`src/rtl/serial_mag_comp.sv`:
```
// Bit-serial unsigned magnitude comparator: streams operand bit pairs MSB first
// to an external 1-bit compare cell and folds its answers into one LT/EQ/GT result.
module serial_mag_comp #(
  parameter int WIDTH      = 8,
  parameter bit EARLY_EXIT = 1'b1
) (
  input  logic             clk,
  input  logic             rst,
  input  logic             start,
  input  logic [WIDTH-1:0] a_in,
  input  logic [WIDTH-1:0] b_in,
  output logic             bit_a,
  output logic             bit_b,
  input  logic             bit_lt,
  input  logic             bit_eq,
  input  logic             bit_gt,
  output logic             busy,
  output logic             done,
  output logic             lt,
  output logic             eq,
  output logic             gt,
  output logic             err
);

  localparam int CW = (WIDTH > 1) ? $clog2(WIDTH) : 1;

  localparam logic [1:0] S_IDLE  = 2'd0;
  localparam logic [1:0] S_SHIFT = 2'd1;
  localparam logic [1:0] S_FIN   = 2'd2;

  localparam logic [1:0] F_NONE = 2'd0;
  localparam logic [1:0] F_LT   = 2'd1;
  localparam logic [1:0] F_GT   = 2'd2;

  logic [1:0]       state_q, state_d;
  logic [WIDTH-1:0] a_sh_q, a_sh_d;
  logic [WIDTH-1:0] b_sh_q, b_sh_d;
  logic [CW-1:0]    cnt_q, cnt_d;
  logic [1:0]       first_q, first_d;
  logic             busy_q, busy_d;
  logic             done_q, done_d;
  logic             lt_q, lt_d;
  logic             eq_q, eq_d;
  logic             gt_q, gt_d;
  logic             err_q, err_d;
  logic [1:0]       bit_dec;
  logic [1:0]       first_next;

  function automatic logic one_hot3(input logic [2:0] v);
    return (v == 3'b001) || (v == 3'b010) || (v == 3'b100);
  endfunction

  // Next-state logic: decode the cell answer (lt beats gt, nothing high means eq)
  always_comb begin
    state_d = state_q;
    a_sh_d  = a_sh_q;
    b_sh_d  = b_sh_q;
    cnt_d   = cnt_q;
    first_d = first_q;
    busy_d  = busy_q;
    done_d  = 1'b0;
    lt_d    = lt_q;
    eq_d    = eq_q;
    gt_d    = gt_q;
    err_d   = err_q;

    if (bit_lt) begin
      bit_dec = F_LT;
    end else if (bit_gt) begin
      bit_dec = F_GT;
    end else begin
      bit_dec = F_NONE;
    end

    if (first_q == F_NONE) begin
      first_next = bit_dec;
    end else begin
      first_next = first_q;
    end

    case (state_q)
      S_IDLE: begin
        if (start) begin
          a_sh_d  = a_in;
          b_sh_d  = b_in;
          cnt_d   = CW'(WIDTH - 1);
          first_d = F_NONE;
          err_d   = 1'b0;
          busy_d  = 1'b1;
          state_d = S_SHIFT;
        end else begin
          state_d = S_IDLE;
        end
      end
      S_SHIFT: begin
        err_d   = err_q | ~one_hot3({bit_lt, bit_eq, bit_gt});
        first_d = first_next;
        a_sh_d  = {a_sh_q[WIDTH-2:0], 1'b0};
        b_sh_d  = {b_sh_q[WIDTH-2:0], 1'b0};
        cnt_d   = cnt_q - CW'(1);
        // The result registers are loaded on the edge into FIN, so they update with done.
        if ((cnt_q == CW'(0)) || (EARLY_EXIT && (bit_dec != F_NONE))) begin
          state_d = S_FIN;
          busy_d  = 1'b0;
          done_d  = 1'b1;
          lt_d    = (first_next == F_LT);
          gt_d    = (first_next == F_GT);
          eq_d    = (first_next == F_NONE);
        end else begin
          state_d = S_SHIFT;
        end
      end
      S_FIN: begin
        state_d = S_IDLE;
      end
      default: begin
        state_d = S_IDLE;
        busy_d  = 1'b0;
      end
    endcase
  end

  // State and output registers with synchronous reset
  always_ff @(posedge clk) begin
    if (rst) begin
      state_q <= S_IDLE;
      a_sh_q  <= '0;
      b_sh_q  <= '0;
      cnt_q   <= '0;
      first_q <= F_NONE;
      busy_q  <= 1'b0;
      done_q  <= 1'b0;
      lt_q    <= 1'b0;
      eq_q    <= 1'b0;
      gt_q    <= 1'b0;
      err_q   <= 1'b0;
    end else begin
      state_q <= state_d;
      a_sh_q  <= a_sh_d;
      b_sh_q  <= b_sh_d;
      cnt_q   <= cnt_d;
      first_q <= first_d;
      busy_q  <= busy_d;
      done_q  <= done_d;
      lt_q    <= lt_d;
      eq_q    <= eq_d;
      gt_q    <= gt_d;
      err_q   <= err_d;
    end
  end

  assign bit_a = (state_q == S_SHIFT) & a_sh_q[WIDTH-1];
  assign bit_b = (state_q == S_SHIFT) & b_sh_q[WIDTH-1];
  assign busy  = busy_q;
  assign done  = done_q;
  assign lt    = lt_q;
  assign eq    = eq_q;
  assign gt    = gt_q;
  assign err   = err_q;

endmodule

```
`config.mk`:
```
export PLATFORM = ihp-sg13g2
export DESIGN_NAME = serial_mag_comp
export DESIGN_NICKNAME = d
export VERILOG_FILES = /design/src/rtl/serial_mag_comp.sv
export SDC_FILE = /design/constraint.sdc
export NUM_CORES = 1
export LEC_CHECK = 0
export ABC_AREA = 1
export BUFFER_PORTS_ARGS = -buffer_cell sg13g2_buf_2
export CAP_MARGIN = 20
export CORE_MARGIN = 20
export CORE_UTILIZATION = 48
export DETAILED_ROUTE_END_ITERATION = 10
export GPL_TIMING_DRIVEN = 0
export PLACE_DENSITY_LB_ADDON = 0.15
export SLEW_MARGIN = 40
export SYNTH_ARGS = -nofsm -noshare
export SYNTH_HDL_FRONTEND = slang
export SYNTH_SLANG_ARGS = --single-unit
```
`constraint.sdc`:
```
create_clock -name clk -period 0.97 [get_ports clk]
set_clock_uncertainty 0.15 [all_clocks]
set_input_delay 0.0485 -clock clk [delete_from_list [all_inputs] [get_ports clk]]
set_output_delay 0.0485 -clock clk [all_outputs]
set_load 0.05 [all_outputs]
```
# Word level (Yosys, flattened, before mapping)
# Cells that the tools add are included.
[totals]
output_inout_bits = 8
mem_count = 0
elab_cells = 60
mem_bits_rw = 0
regBits = 29
latchBits = 0
romBits = 0
[op_classes]
n_reduce_logical = 13
div = 0
n_mux = 20
eq_ne = 9
n_lt_le_gt_ge = 0
bitwise_logic = 6
n_shift = 0
n_mul = 0
add_sub_neg = 1
[ops]
columns = ["op", "count"]
rows = [
  ["one-hot mux 8 bit (2 select lines)", 2],
  ["2-to-1 mux 8 bit", 2],
  ["2-to-1 mux 2 bit", 5],
  ["one-hot mux 2 bit (2 select lines)", 2],
  ["logical NOT 2 bit", 3],
  ["one-hot mux 3 bit (2 select lines)", 1],
  ["2-to-1 mux 1 bit", 5],
  ["equality test 2 x 1 -> 1 bit, second input constant", 2],
  ["equality test 2 bit, second input constant", 2],
  ["!= test 2 bit, second input constant", 2],
  ["AND reduction 2 bit", 2],
  ["nonzero test 2 bit", 2],
  ["equality test 3 x 1 -> 1 bit, second input constant", 1],
  ["equality test 3 x 2 -> 1 bit, second input constant", 1],
  ["equality test 3 bit, second input constant", 1],
  ["logical NOT 3 bit", 1],
  ["logical OR 1 bit", 3],
  ["2-to-1 mux 3 bit", 1],
  ["inverter 1 bit", 3],
  ["one-hot mux 1 bit (3 select lines)", 1],
  ["AND reduction 3 bit", 1],
  ["subtractor 3 x 1 -> 3 bit, second input constant", 1],
  ["AND 1 bit", 2],
  ["one-hot mux 1 bit (2 select lines)", 1],
  ["2 further kinds", 2],
]

# Longest topological paths before layout
# Gate-level depths: netlist of run 1.
[depth]
ltp_word = 6
mapped_depth = 7

# Worst setup path before layout of run 1
# OpenSTA, ideal clock, no wires.
[synth_path]
path_type = "register -> output"
start = "reg state_q[0]"
end = "out bit_a"
path_slack_ps = -94
required_ps = 771
arrival_time_ps = 865
stages_incl_launch_ff = 6
n_path_buf = 1
path_cell_list = "dfrbpq_1 inv_1 nor2_2 inv_4 buf_2 nor2b_1"
[synth_between]
elab_chain_cells = 2
[synth_rtl]
columns = ["element", "line_no", "text"]
rows = [
  ["from (decl)", "35", "logic [1:0] state_q, state_d;"],
  ["from (signal assigned)", "138", "state_q <= state_d;"],
  ["equality test 2 x 1 -> 1 bit", "152", "assign bit_a = (state_q == S_SHIFT) & a_sh_q[WIDTH-1];"],
  ["AND 1 bit", "152", ""],
  ["to (decl)", "12", "output logic bit_a,"],
]
# Every way passes these cells.

# Worst setup path after layout of run 1
[layout_path]
start = "reg cnt_q[1]"
end = "reg gt_q (netlist: gt)"
[layout_between]
elab_chain_cells = 3
[layout_rtl]
columns = ["element", "line_no", "text"]
rows = [
  ["from (decl)", "38", "logic [CW-1:0] cnt_q, cnt_d;"],
  ["from (signal assigned)", "141", "cnt_q <= cnt_d;"],
  ["logical NOT 3 bit", "102", "if ((cnt_q == CW'(0)) || (EARLY_EXIT && (bit_dec != F_NONE))) begin"],
  ["logical OR 1 bit", "102", ""],
  ["AND reduction 2 bit (no source line)", "-", ""],
  ["to (signal assigned)", "147", "gt_q <= gt_d;"],
  ["to (decl)", "44", "logic gt_q, gt_d;"],
]
# Every way passes these cells.
# A chain may end at the register's enable or synchronous reset.

==> summary.txt, run 1 <==
Run status
  – Outcome: complete, but fails checks
  – Failing checks: negative setup slack

Critical path
  – Crit path capture type: flip-flop
  – Slowest stage cell, crit path: dfrbpq_1
  – Data required time of the critical path: 0.92 ns
  – Worst path arrival time: 1.18 ns
  – Worst path bufs/invs: 1
  – Max incr delay on CP: 0.22 ns
  – Crit-path leading delay family: simple AND/OR/NAND/NOR gates
  – Worst Setup Start Kind: flip-flop
  – Type of the worst setup path: reg2reg
  – Critical-path cell list: nor2_1 > nand2_1 > nand2_1 > nand2_2 > buf_1 > nand2_1 > a21oi_1
  – Worst path most repeated cell: nand2_1
  – Crit path max fanout: 5

Route
  – Post-route DRC: 0
  – Vias/cell: around 6.3
  – Via count: 1875
  – Pre-Repair DR Iteration Count: 4
  – DR WL/cell: 33.4 um
  – DRT Wirelength: roughly 10 mm
  – Number of DRC markers in iteration 0: around 150
  – Post-route antenna net violation count: 0

Place
  – Worst slack at placement: -0.484 ns
  – Final HPWL DP: 4.05 mm
  – RD Place Congestion: 0.486
  – Post-DP Area: ~0.0031 sq mm
  – Cell Count Post-Placement: 232
  – PortBufs: 29

Synth
  – Xor and xnor area share after synthesis: 0%
  – Mapped Cells: ~170
  – Main combinational cell family by area after synthesis: simple AND/OR/NAND/NOR gates
  – Register area share after synthesis: a little under three fifths
  – Yosys top cell area share: about 55%
  – Mean post-synth cell area: 15.5 sq um
  – Top_reg_cell synth: dfrbpq_1
  – #FFs+latches synth: 29
  – YS warnings: 1
  – Post-synthesis simple-gate area fraction: 28.1%
  – Most numerous cell in the Yosys netlist: nor3_1
  – Synth area leader: dfrbpq_1
  – Post-Syn Area: 0.00257 sq mm
  – Synth area leaders: dfrbpq_1, nor3_1, nor2_1
  – List of most frequent post-synthesis cells: nor3_1, dfrbpq_1, nor2_1
  – Synth cell types: 19
  – Multiplexer area fraction after synthesis: 0%
  – Post-synthesis compound-gate area fraction: 11.2%

Global route
  – First-pass GRT wire length: 12.1 mm
  – Total GRT Usage: 9.04%
  – Initial antenna violation count: 0
  – Gr ovfl total: 0
  – Largest net degree at the start of global routing: 9
  – Vias in the first global route: 1672

CTS
  – CTS Buffer Depth: 2
  – Register clock-pin slew on the reported worst setup and hold paths: around 0.04 ns
  – Clock tree sinks: 29
  – TritonCTS clock tree: built
  – Worst skew pair latency: 0.23 ns
  – Root Buffer: buf_4
  – CTS buffer count: 9
  – H-tree Lvls: 3

STA
  – Max-slew violations: 0
  – Final setup TNS: -5.27 ns
  – Max Clock Freq: a little over 0.8 GHz
  – Final period util: 126%
  – Setup violations, final: 31
  – RSZ-0062 raised after global routing: yes
  – Minimum clock period: around 1.2 ns
  – Fin worst setup slack: -0.251 ns
  – Final hold vios: 0
  – Max-fanout violation count: 0
  – Worst-Margin Slew: ~0.24 ns
  – Slew headroom: 90.5%
  – WHS: 0.0214 ns

Floorplan
  – Core Area: roughly 0.0050 sq mm
  – Die X-Extent: 113 um
  – Tap cells: 0
  – Die span in y: 113 um
  – Initial Utilization: 51.8%
  – Row count: 18
  – I/O pin cnt: 30
  – Full die area: 0.0128 sq mm

Layout
  – Post-route design area: 0.00460 sq mm
  – Synthesis-to-finish area growth: 78.9%
  – Nets: roughly 310
  – Filler Cell Count: ~110
  – Layout cell share with drive strength beyond 1: 39.9%
  – Final cell count without fillers: 296
  – Final core utilization: roughly 93%
  – Diodes inserted: 0

Min path
  – Min-delay worst type: in2reg

Pwr
  – Power Total: 3.25 mW
  – Peak VDD IR: 5.29 mV
  – Leakage power: 78.7 nW
  – Power density over the cells: slightly above 700 mW/mm^2

Flow run
  – Max-cap check violation count: 0
## cell type report
type / instances / area [sq um] / share of cell area (%)
multi-input combinational: 119 / 1290 / 28.1
tie: 29 / 210 / 4.58
timing repair buffer: 86 / 1250 / 27.2
buffer: 7 / 183 / 3.99
inverter: 10 / 61.7 / 1.34
clock inverter: 3 / 16.3 / 0.355
clock buffer: 13 / 160 / 3.47
sequential: 29 / 1420 / 31.0
## power by group
group / internal [mW] / switching [mW]
Clock: 0.395 / 0.379
Combinational: 0.344 / 0.341
Sequential: 1.73 / 0.0529
Total: 2.47 / 0.772
## sequential cells by signal, summed over array words and instances, names as in the netlist
name and count:
lt 1, a_sh_q 8, busy 1, first_q 2, err 1, done 1
cnt_q 3, b_sh_q 8, gt 1, eq 1, state_q 2
## cell families (layout without fill, tap and decap cells)
kind of cell | Yosys count | in the layout
other | 1 | 29
DFF | 29 | 29
buffers and inverters | 17 | 119
AOI/OAI and AO/OA | 31 | 31
and+or+nand+nor | 88 | 88
## per-layer routing
layer	GRT usage, %	wire (um)	up-vias
Metal5	0	0	-
Metal1	-	-	807
Metal2	27.2	4940	912
Metal3	10.8	3860	156
Metal4	0.344	1080	0
## placed cells by master (no fill, tap or decap)
master and count:
buf_16 8, nand2_1 13, dfrbpq_1 27, and3_1 1, nor2_2 13, a21oi_1 6, o21ai_1 18, nand2b_1 3
inv_1 11, nor2b_2 2, a22oi_1 3, nor2_1 15, dfrbpq_2 2, nand3_1 3, nor3_1 4, buf_8 12
buf_2 32, buf_4 10, buf_1 23, a21oi_2 4, inv_2 1, nor3_2 26, nor2b_1 1, nand2_2 7
inv_4 1, dlygate4sd3_1 21, tiehi 29
## repair_timing
action | 4_1_cts | 5_1_grt
resized for setup | 66 | 42
pin swaps | 15 | 17
setup buffers | 19 | 10
endpoints found under the hold margin | 23 | 0
endpoints found under the setup margin | 31 | 31
hold buffers | 21 | 0
## worst min-delay path: stages
cell and delay (ns):
buf_2 0.08, o21ai_1 0.07, o21ai_1 0.11, a21oi_1 0.06
## worst paths after layout
path / startpoint / end / slack, ns / depth (start not counted)
hold / removal: bit_lt / err$_SDFFE_PP0P_ / 0.02 / 4
setup reg to reg: cnt_q[1]$_SDFFE_PP0P_ / gt$_SDFFE_PP0P_ / -0.25 / 7
setup / recovery: cnt_q[1]$_SDFFE_PP0P_ / gt$_SDFFE_PP0P_ / -0.25 / 7
hold reg to reg: lt$_SDFFE_PP0P_ / lt$_SDFFE_PP0P_ / 0.18 / 2
Note: power is estimated with default switching activity, not from simulation.
==> run 2: changes to the inputs <==
--- a/config.mk
+++ b/config.mk
@@ -9,7 +9,7 @@
 export BUFFER_PORTS_ARGS = -buffer_cell sg13g2_buf_2
 export CAP_MARGIN = 20
 export CORE_MARGIN = 20
-export CORE_UTILIZATION = 48
+export CORE_UTILIZATION = 49
 export DETAILED_ROUTE_END_ITERATION = 10
 export GPL_TIMING_DRIVEN = 0
 export PLACE_DENSITY_LB_ADDON = 0.15
==> run 2 against run 1 <==
Net effect: the flow still finishes with violations (negative setup slack); non-clock buffer count up 5; global-route usage shrank 0.58 points; clock-buffer cell count unchanged; sequential power barely moved; core utilization grew 2.8 points; critical path type unchanged; sequential share of layout area fell by 0.52 points; first-iteration DRC count shrank 20%; maximum frequency is 4.1% lower; via count shrank 0.80%; largest power group unchanged.
==> summary.txt, run 2 (same netlist as run 1, synthesis figures left out) <==
CTS
  – TritonCTS clock tree: built
  – Worst skew pair latency: 0.23 ns
  – Register clock-pin slew on the reported worst setup and hold paths: ~0.050 ns
  – Root Buffer: buf_4
  – CTS Buffer Depth: 2
  – Clock tree sinks: 29
  – CTS buffer count: 9
  – H-tree Lvls: 3

STA
  – Final hold vios: 0
  – Setup violations, final: 31
  – Slew headroom: 90.5%
  – Minimum clock period: 1.27 ns
  – Fin worst setup slack: -0.303 ns
  – Final period util: 131%
  – Final setup TNS: -6.91 ns
  – RSZ-0062 raised after global routing: yes
  – Max Clock Freq: 0.785 GHz
  – Max-fanout violation count: 0
  – Max-slew violations: 0
  – Worst-Margin Slew: 0.239 ns

Pwr
  – Leakage power: 77.2 nW
  – Power Total: roughly 3.2 mW
  – Peak VDD IR: 14.0 mV
  – Power density over the cells: 695 mW/mm^2

Place
  – PortBufs: 29
  – Post-DP Area: 0.00310 sq mm
  – RD Place Congestion: 0.477
  – Cell Count Post-Placement: about 230
  – Final HPWL DP: ~3.8 mm

Critical path
  – Crit path max fanout: 5
  – Crit Reg-Reg Endpoint: a_sh_q[0]$_SDFFE_PP0P_
  – CP Depth: 9
  – CP endpoint: a_sh_q[0]$_SDFFE_PP0P_
  – Critical-path cell list: inv_2 > nor2_2 > buf_2 > buf_8 > buf_8 > buf_16 > nor2_2 > a22oi_1 > nor2_1
  – Worst path arrival time: roughly 1.2 ns
  – Data required time of the critical path: 0.91 ns
  – R2r setup slk: -0.30 ns
  – Slowest stage cell, crit path: dfrbpq_2
  – Type of the worst setup path: reg2reg
  – Worst Setup Start Kind: flip-flop
  – Worst r2r src: state_q[0]$_SDFF_PP0_
  – Max incr delay on CP: 0.20 ns
  – Setup crit start: state_q[0]$_SDFF_PP0_
  – Worst r2r path cells: 9
  – Crit path capture type: flip-flop
  – Worst path bufs/invs: 5
  – Crit-path leading delay family: buffers and inverters

Layout
  – Filler Cell Count: 91
  – Post-route design area: 0.00467 sq mm
  – Layout cell share with drive strength beyond 1: 39.9%
  – Synthesis-to-finish area growth: 81.9%
  – Nets: around 320
  – Final core utilization: between 90% and 100%
  – Biggest regs: a_sh_q: 8 flops, b_sh_q: 8 flops, cnt_q: 3 flops
  – Final cell count without fillers: around 300
  – Commonest non-fill, non-tap cell in the layout: buf_2
  – Commonest cells after routing, fill and taps aside: buf_2, tiehi, dfrbpq_1
  – Diodes inserted: 0

Route
  – DR WL/cell: 33.1 um
  – Post-route antenna net violation count: 0
  – Pre-Repair DR Iteration Count: 4
  – DRT Wirelength: 9.95 mm
  – Via count: 1860
  – Vias/cell: 6.18
  – Post-route DRC: 0
  – Number of DRC markers in iteration 0: 122

Run status
  – Outcome: complete, but fails checks
  – Failing checks: negative setup slack

Floorplan
  – Die span in y: between 100 and 150 um
  – Core Area: slightly below 0.005 sq mm
  – Row count: 18
  – Die X-Extent: 112 um
  – Full die area: ~0.013 sq mm
  – Initial Utilization: 52.4%
  – Tap cells: 0
  – I/O pin cnt: 30

Global route
  – Largest net degree at the start of global routing: 9
  – First-pass GRT wire length: 11.2 mm
  – Gr ovfl total: 0
  – Total GRT Usage: 8.46%
  – Initial antenna violation count: 0
  – Vias in the first global route: between 1500 and 2000

Min path
  – Min-delay worst type: in2reg

Flow run
  – Max-cap check violation count: 0
[run 2: cell types whose count changed in the layout (fill, tap and decap cells not counted), moves of 2 or more]
cell / delta
a21oi_1: -3
nor3_2: -7
nor2_2: -4
buf_8: +3
nor2_1: +4
nand2_1: -4
nor3_1: +7
dlygate4sd3_1: +2
nand2_2: +4
a21oi_2: +3
[run 2: worst min-delay path: cells and delay by family]
kind,cells,cell delay [ns]
compound gates,1,0.04
buf+inv,1,0.07
simple gates,4,0.22
[run 2: final cells by class]
class / count / area (sq um) / share of cell area [%]
timing repair buffer: 91 / 1350 / 29.0
clock inverter: 3 / 16.3 / 0.349
tie: 29 / 210 / 4.50
inverter: 10 / 63.5 / 1.36
multi-input combinational: 119 / 1260 / 27.0
sequential: 29 / 1420 / 30.5
clock buffer: 13 / 160 / 3.42
buffer: 7 / 183 / 3.92
[run 2: worst min-delay path by stage]
stage / start / endpoint / slack [ns] / cells past startpoint
3_3_place_gp: rst / cnt_q[1]$_SDFFE_PP0P_ / 0.03 / 2
3_5_place_dp: rst / cnt_q[1]$_SDFFE_PP0P_ / 0.05 / 2
6_report: bit_lt / gt$_SDFFE_PP0P_ / 0.04 / 6
5_1_grt: bit_lt / gt$_SDFFE_PP0P_ / 0.03 / 6
4_1_cts: bit_lt / first_q[0]$_SDFFE_PP0P_ / 0.01 / 5
2_1_floorplan: rst / cnt_q[1]$_SDFFE_PP0P_ / -0.04 / 1
[run 2: metrics by stage]
stage	hold WS [ns]	setup WS [ns]
global route	0.0319	-0.340
finish	0.0445	-0.303
floorplan	-0.0428	-0.0897
global placement	0.0350	-0.111
detailed placement	0.0469	-0.473
CTS	0.0138	-0.166
[run 2: what timing repair did]
item                                   4_1_cts  5_1_grt
setup endpoints to repair                   30       31
endpoints found under the hold margin       22        0
pin swaps                                   13       21
hold buffers                                23        0
setup buffers                               15       18
gates resized for setup                     71       38
[run 2: report_power, final]
part	switching [mW]	internal [mW]
Combinational	0.337	0.356
Sequential	0.0476	1.73
Clock	0.375	0.396
[run 2: per-layer routing]
metal | vias up | share of wire, % | routed length [um] | track usage, %
Metal5 | - | 0.68 | 68 | 0
Metal4 | 9 | 13 | 1300 | 0.428
Metal3 | 146 | 37 | 3650 | 11.5
Metal2 | 884 | 50 | 4930 | 23.7
Metal1 | 821 | - | - | -
==> run 3: changes to the inputs <==
--- a/config.mk
+++ b/config.mk
@@ -5,7 +5,7 @@
 export SDC_FILE = /design/constraint.sdc
 export NUM_CORES = 1
 export LEC_CHECK = 0
-export ABC_AREA = 1
+export ABC_AREA = 0
 export BUFFER_PORTS_ARGS = -buffer_cell sg13g2_buf_2
 export CAP_MARGIN = 20
 export CORE_MARGIN = 20
==> run 3 against run 2 <==
Net effect: largest cell class is now flip-flops and latches; sequential power about the same; sequential share of layout area is 3.8 points higher; critical path depth shrank 3; cell count fell by 9.0%; clock power shrank 7.8%; worst hold slack better by 0.0026 ns; maximum frequency up 7.7%; synthesized area grew 2.9%; combinational power fell by 27%; via count is 20% lower; the run still ends with negative setup slack unresolved; synthesized cell count down 8.4%; setup slack better by 0.091 ns.
==> summary.txt, run 3 <==
Place
  – RD Place Congestion: about 0.48
  – Cell Count Post-Placement: 215
  – Final HPWL DP: between 3 and 4 mm
  – Worst slack at placement: -0.400 ns
  – PortBufs: 28
  – Post-DP Area: around 0.0032 sq mm

CTS
  – Root Buffer: buf_4
  – CTS Buffer Depth: 2
  – H-tree Lvls: 3
  – TritonCTS clock tree: built
  – CTS buffer count: 9
  – Register clock-pin slew on the reported worst setup and hold paths: 0.04 ns
  – Worst skew pair latency: about 0.21 ns
  – Clock tree sinks: 29

Layout
  – Post-route design area: just over 0.004 sq mm
  – Diodes inserted: 0
  – Commonest cells after routing, fill and taps aside: buf_2, tiehi, dfrbpq_1
  – Commonest non-fill, non-tap cell in the layout: buf_2
  – Area occupied by registers: 0.00143 sq mm
  – Final core utilization: 83.8%
  – Nets: between 200 and 300
  – Synthesis-to-finish area growth: 57.3%
  – Biggest regs: a_sh_q: 8 flops, b_sh_q: 8 flops, cnt_q: 3 flops
  – Multi-input logic area: 0.00122 sq mm
  – Filler Cell Count: 172
  – Final cell count without fillers: 274
  – Layout cell share with drive strength beyond 1: between 30% and 40%

STA
  – RSZ-0062 raised after global routing: yes
  – Slew headroom: 88.9%
  – Final hold vios: 0
  – WHS: between 0.04 and 0.05 ns
  – Max-slew violations: 0
  – Max Clock Freq: 0.846 GHz
  – Setup violations, final: 29
  – Minimum clock period: between 1 and 1.5 ns
  – Max-fanout violation count: 0
  – Final setup TNS: -3.38 ns
  – Worst-Margin Slew: 0.278 ns
  – Fin worst setup slack: -0.213 ns
  – Final period util: 122%

Synth
  – Synth area leaders: dfrbpq_1, nor2_1, mux2_1
  – Yosys top cell area share: a little over half
  – Mapped Cells: 152
  – Top_reg_cell synth: dfrbpq_1
  – Synth cell types: 25
  – Post-Syn Area: about 0.0026 sq mm
  – Synth area leader: dfrbpq_1
  – #FFs+latches synth: 29
  – List of most frequent post-synthesis cells: nor2_1, dfrbpq_1, nor3_1
  – Mean post-synth cell area: 17.4 sq um
  – Register area share after synthesis: between 50% and 60%
  – Most numerous cell in the Yosys netlist: nor2_1
  – YS warnings: 1

Critical path
  – Worst path most repeated cell: buf_2
  – R2r setup slk: -0.21 ns
  – Data required time of the critical path: approximately 0.9 ns
  – Crit path capture type: flip-flop
  – Worst path bufs/invs: 2
  – Critical-path cell list: nor2b_2 > buf_2 > buf_2 > o21ai_1 > or3_1 > a21oi_2
  – Worst Setup Start Kind: flip-flop
  – Worst path arrival time: about 1.1 ns
  – Crit path max fanout: 6
  – Type of the worst setup path: reg2reg
  – Max incr delay on CP: roughly 0.20 ns
  – Crit-path leading delay family: simple AND/OR/NAND/NOR gates
  – Slowest stage cell, crit path: or3_1

Global route
  – Gr ovfl total: 0
  – Total GRT Usage: under 10%
  – Vias in the first global route: 1472
  – First-pass GRT wire length: 9.45 mm
  – Largest net degree at the start of global routing: 9
  – Initial antenna violation count: 0

Floorplan
  – I/O pin cnt: 30
  – Die span in y: about 110 um
  – Core Area: 0.00496 sq mm
  – Row count: 18
  – Die X-Extent: 113 um
  – Initial Utilization: between 50% and 60%
  – Full die area: roughly 0.013 sq mm
  – Tap cells: 0

Route
  – Post-route antenna net violation count: 0
  – Number of DRC markers in iteration 0: about 120
  – Via count: 1481
  – DR WL/cell: 23.7 um
  – DRT Wirelength: roughly 6.5 mm
  – Post-route DRC: 0
  – Pre-Repair DR Iteration Count: 4
  – Vias/cell: 5.41

Run status
  – Outcome: complete, but fails checks
  – Failing checks: negative setup slack

Flow run
  – Max-cap check violation count: 0

Pwr
  – Peak VDD IR: 4.40 mV
  – Power density over the cells: 719 mW/mm^2
  – Power Total: 2.99 mW
  – Leakage power: 90.2 nW

Min path
  – Min-delay worst type: in2reg
-- run 3: cell types whose count changed after synthesis, sizes merged, moves of 3 or more --
cell / delta
mux2: +15
nor2: +11
a221oi: +3
o21ai: -14
a21oi: -4
nand2: -16
inv: -6
nor3: -13
-- run 3: logic make-up (layout without fill, tap and decap cells) --
kind of cell	after synthesis	after routing	synth area share, %
buf+inv	12	106	3.91
flops	29	29	53.7
mux	15	15	10.3
simple gates	76	76	24.0
xor+xnor	1	1	0.549
compound gates	18	18	7.20
other cells	1	29	0.275
-- run 3: worst paths after layout --
path / start / cells past startpoint / to
min: bit_eq / 5 / err$_SDFFE_PP0P_
min reg2reg: eq$_SDFFE_PP0P_ / 2 / eq$_SDFFE_PP0P_
max: state_q[0]$_SDFF_PP0_ / 6 / lt$_SDFFE_PP0P_
max reg2reg: state_q[0]$_SDFF_PP0_ / 6 / lt$_SDFFE_PP0P_
-- run 3: layout make-up --
type,count,area share (%)
inverter,4,0.524
multi-input combinational,110,29.3
timing repair buffer,81,25.3
clock buffer,13,3.84
sequential,29,34.3
clock inverter,3,0.393
tie,29,5.06
buffer,5,1.31
-- run 3: metal layers --
metal | GRT usage [%] | routed length, um
Metal4 | 0.798 | 510
Metal2 | 18.3 | 3590
Metal5 | 0 | 17
Metal3 | 9.67 | 2380
-- run 3: worst register-to-register path, stage delays in order, from the launching register on --
cell,delay [ns]
dfrbpq_2,0.19
nor2b_2,0.14
buf_2,0.10
buf_2,0.07
o21ai_1,0.14
or3_1,0.20
a21oi_2,0.06
-- run 3: what timing repair did --
item,4_1_cts,5_1_grt
gates cloned,0,0
setup endpoints to repair,29,30
endpoints found under the hold margin,23,0
pin swaps,8,12
gates resized for setup,35,25
setup buffers,14,11
hold buffers,22,0
-- run 3: report_power, final --
part	switching, mW	internal, mW
Sequential	0.0386	1.73
Combinational	0.234	0.276
Clock	0.315	0.394
Total	0.588	2.40
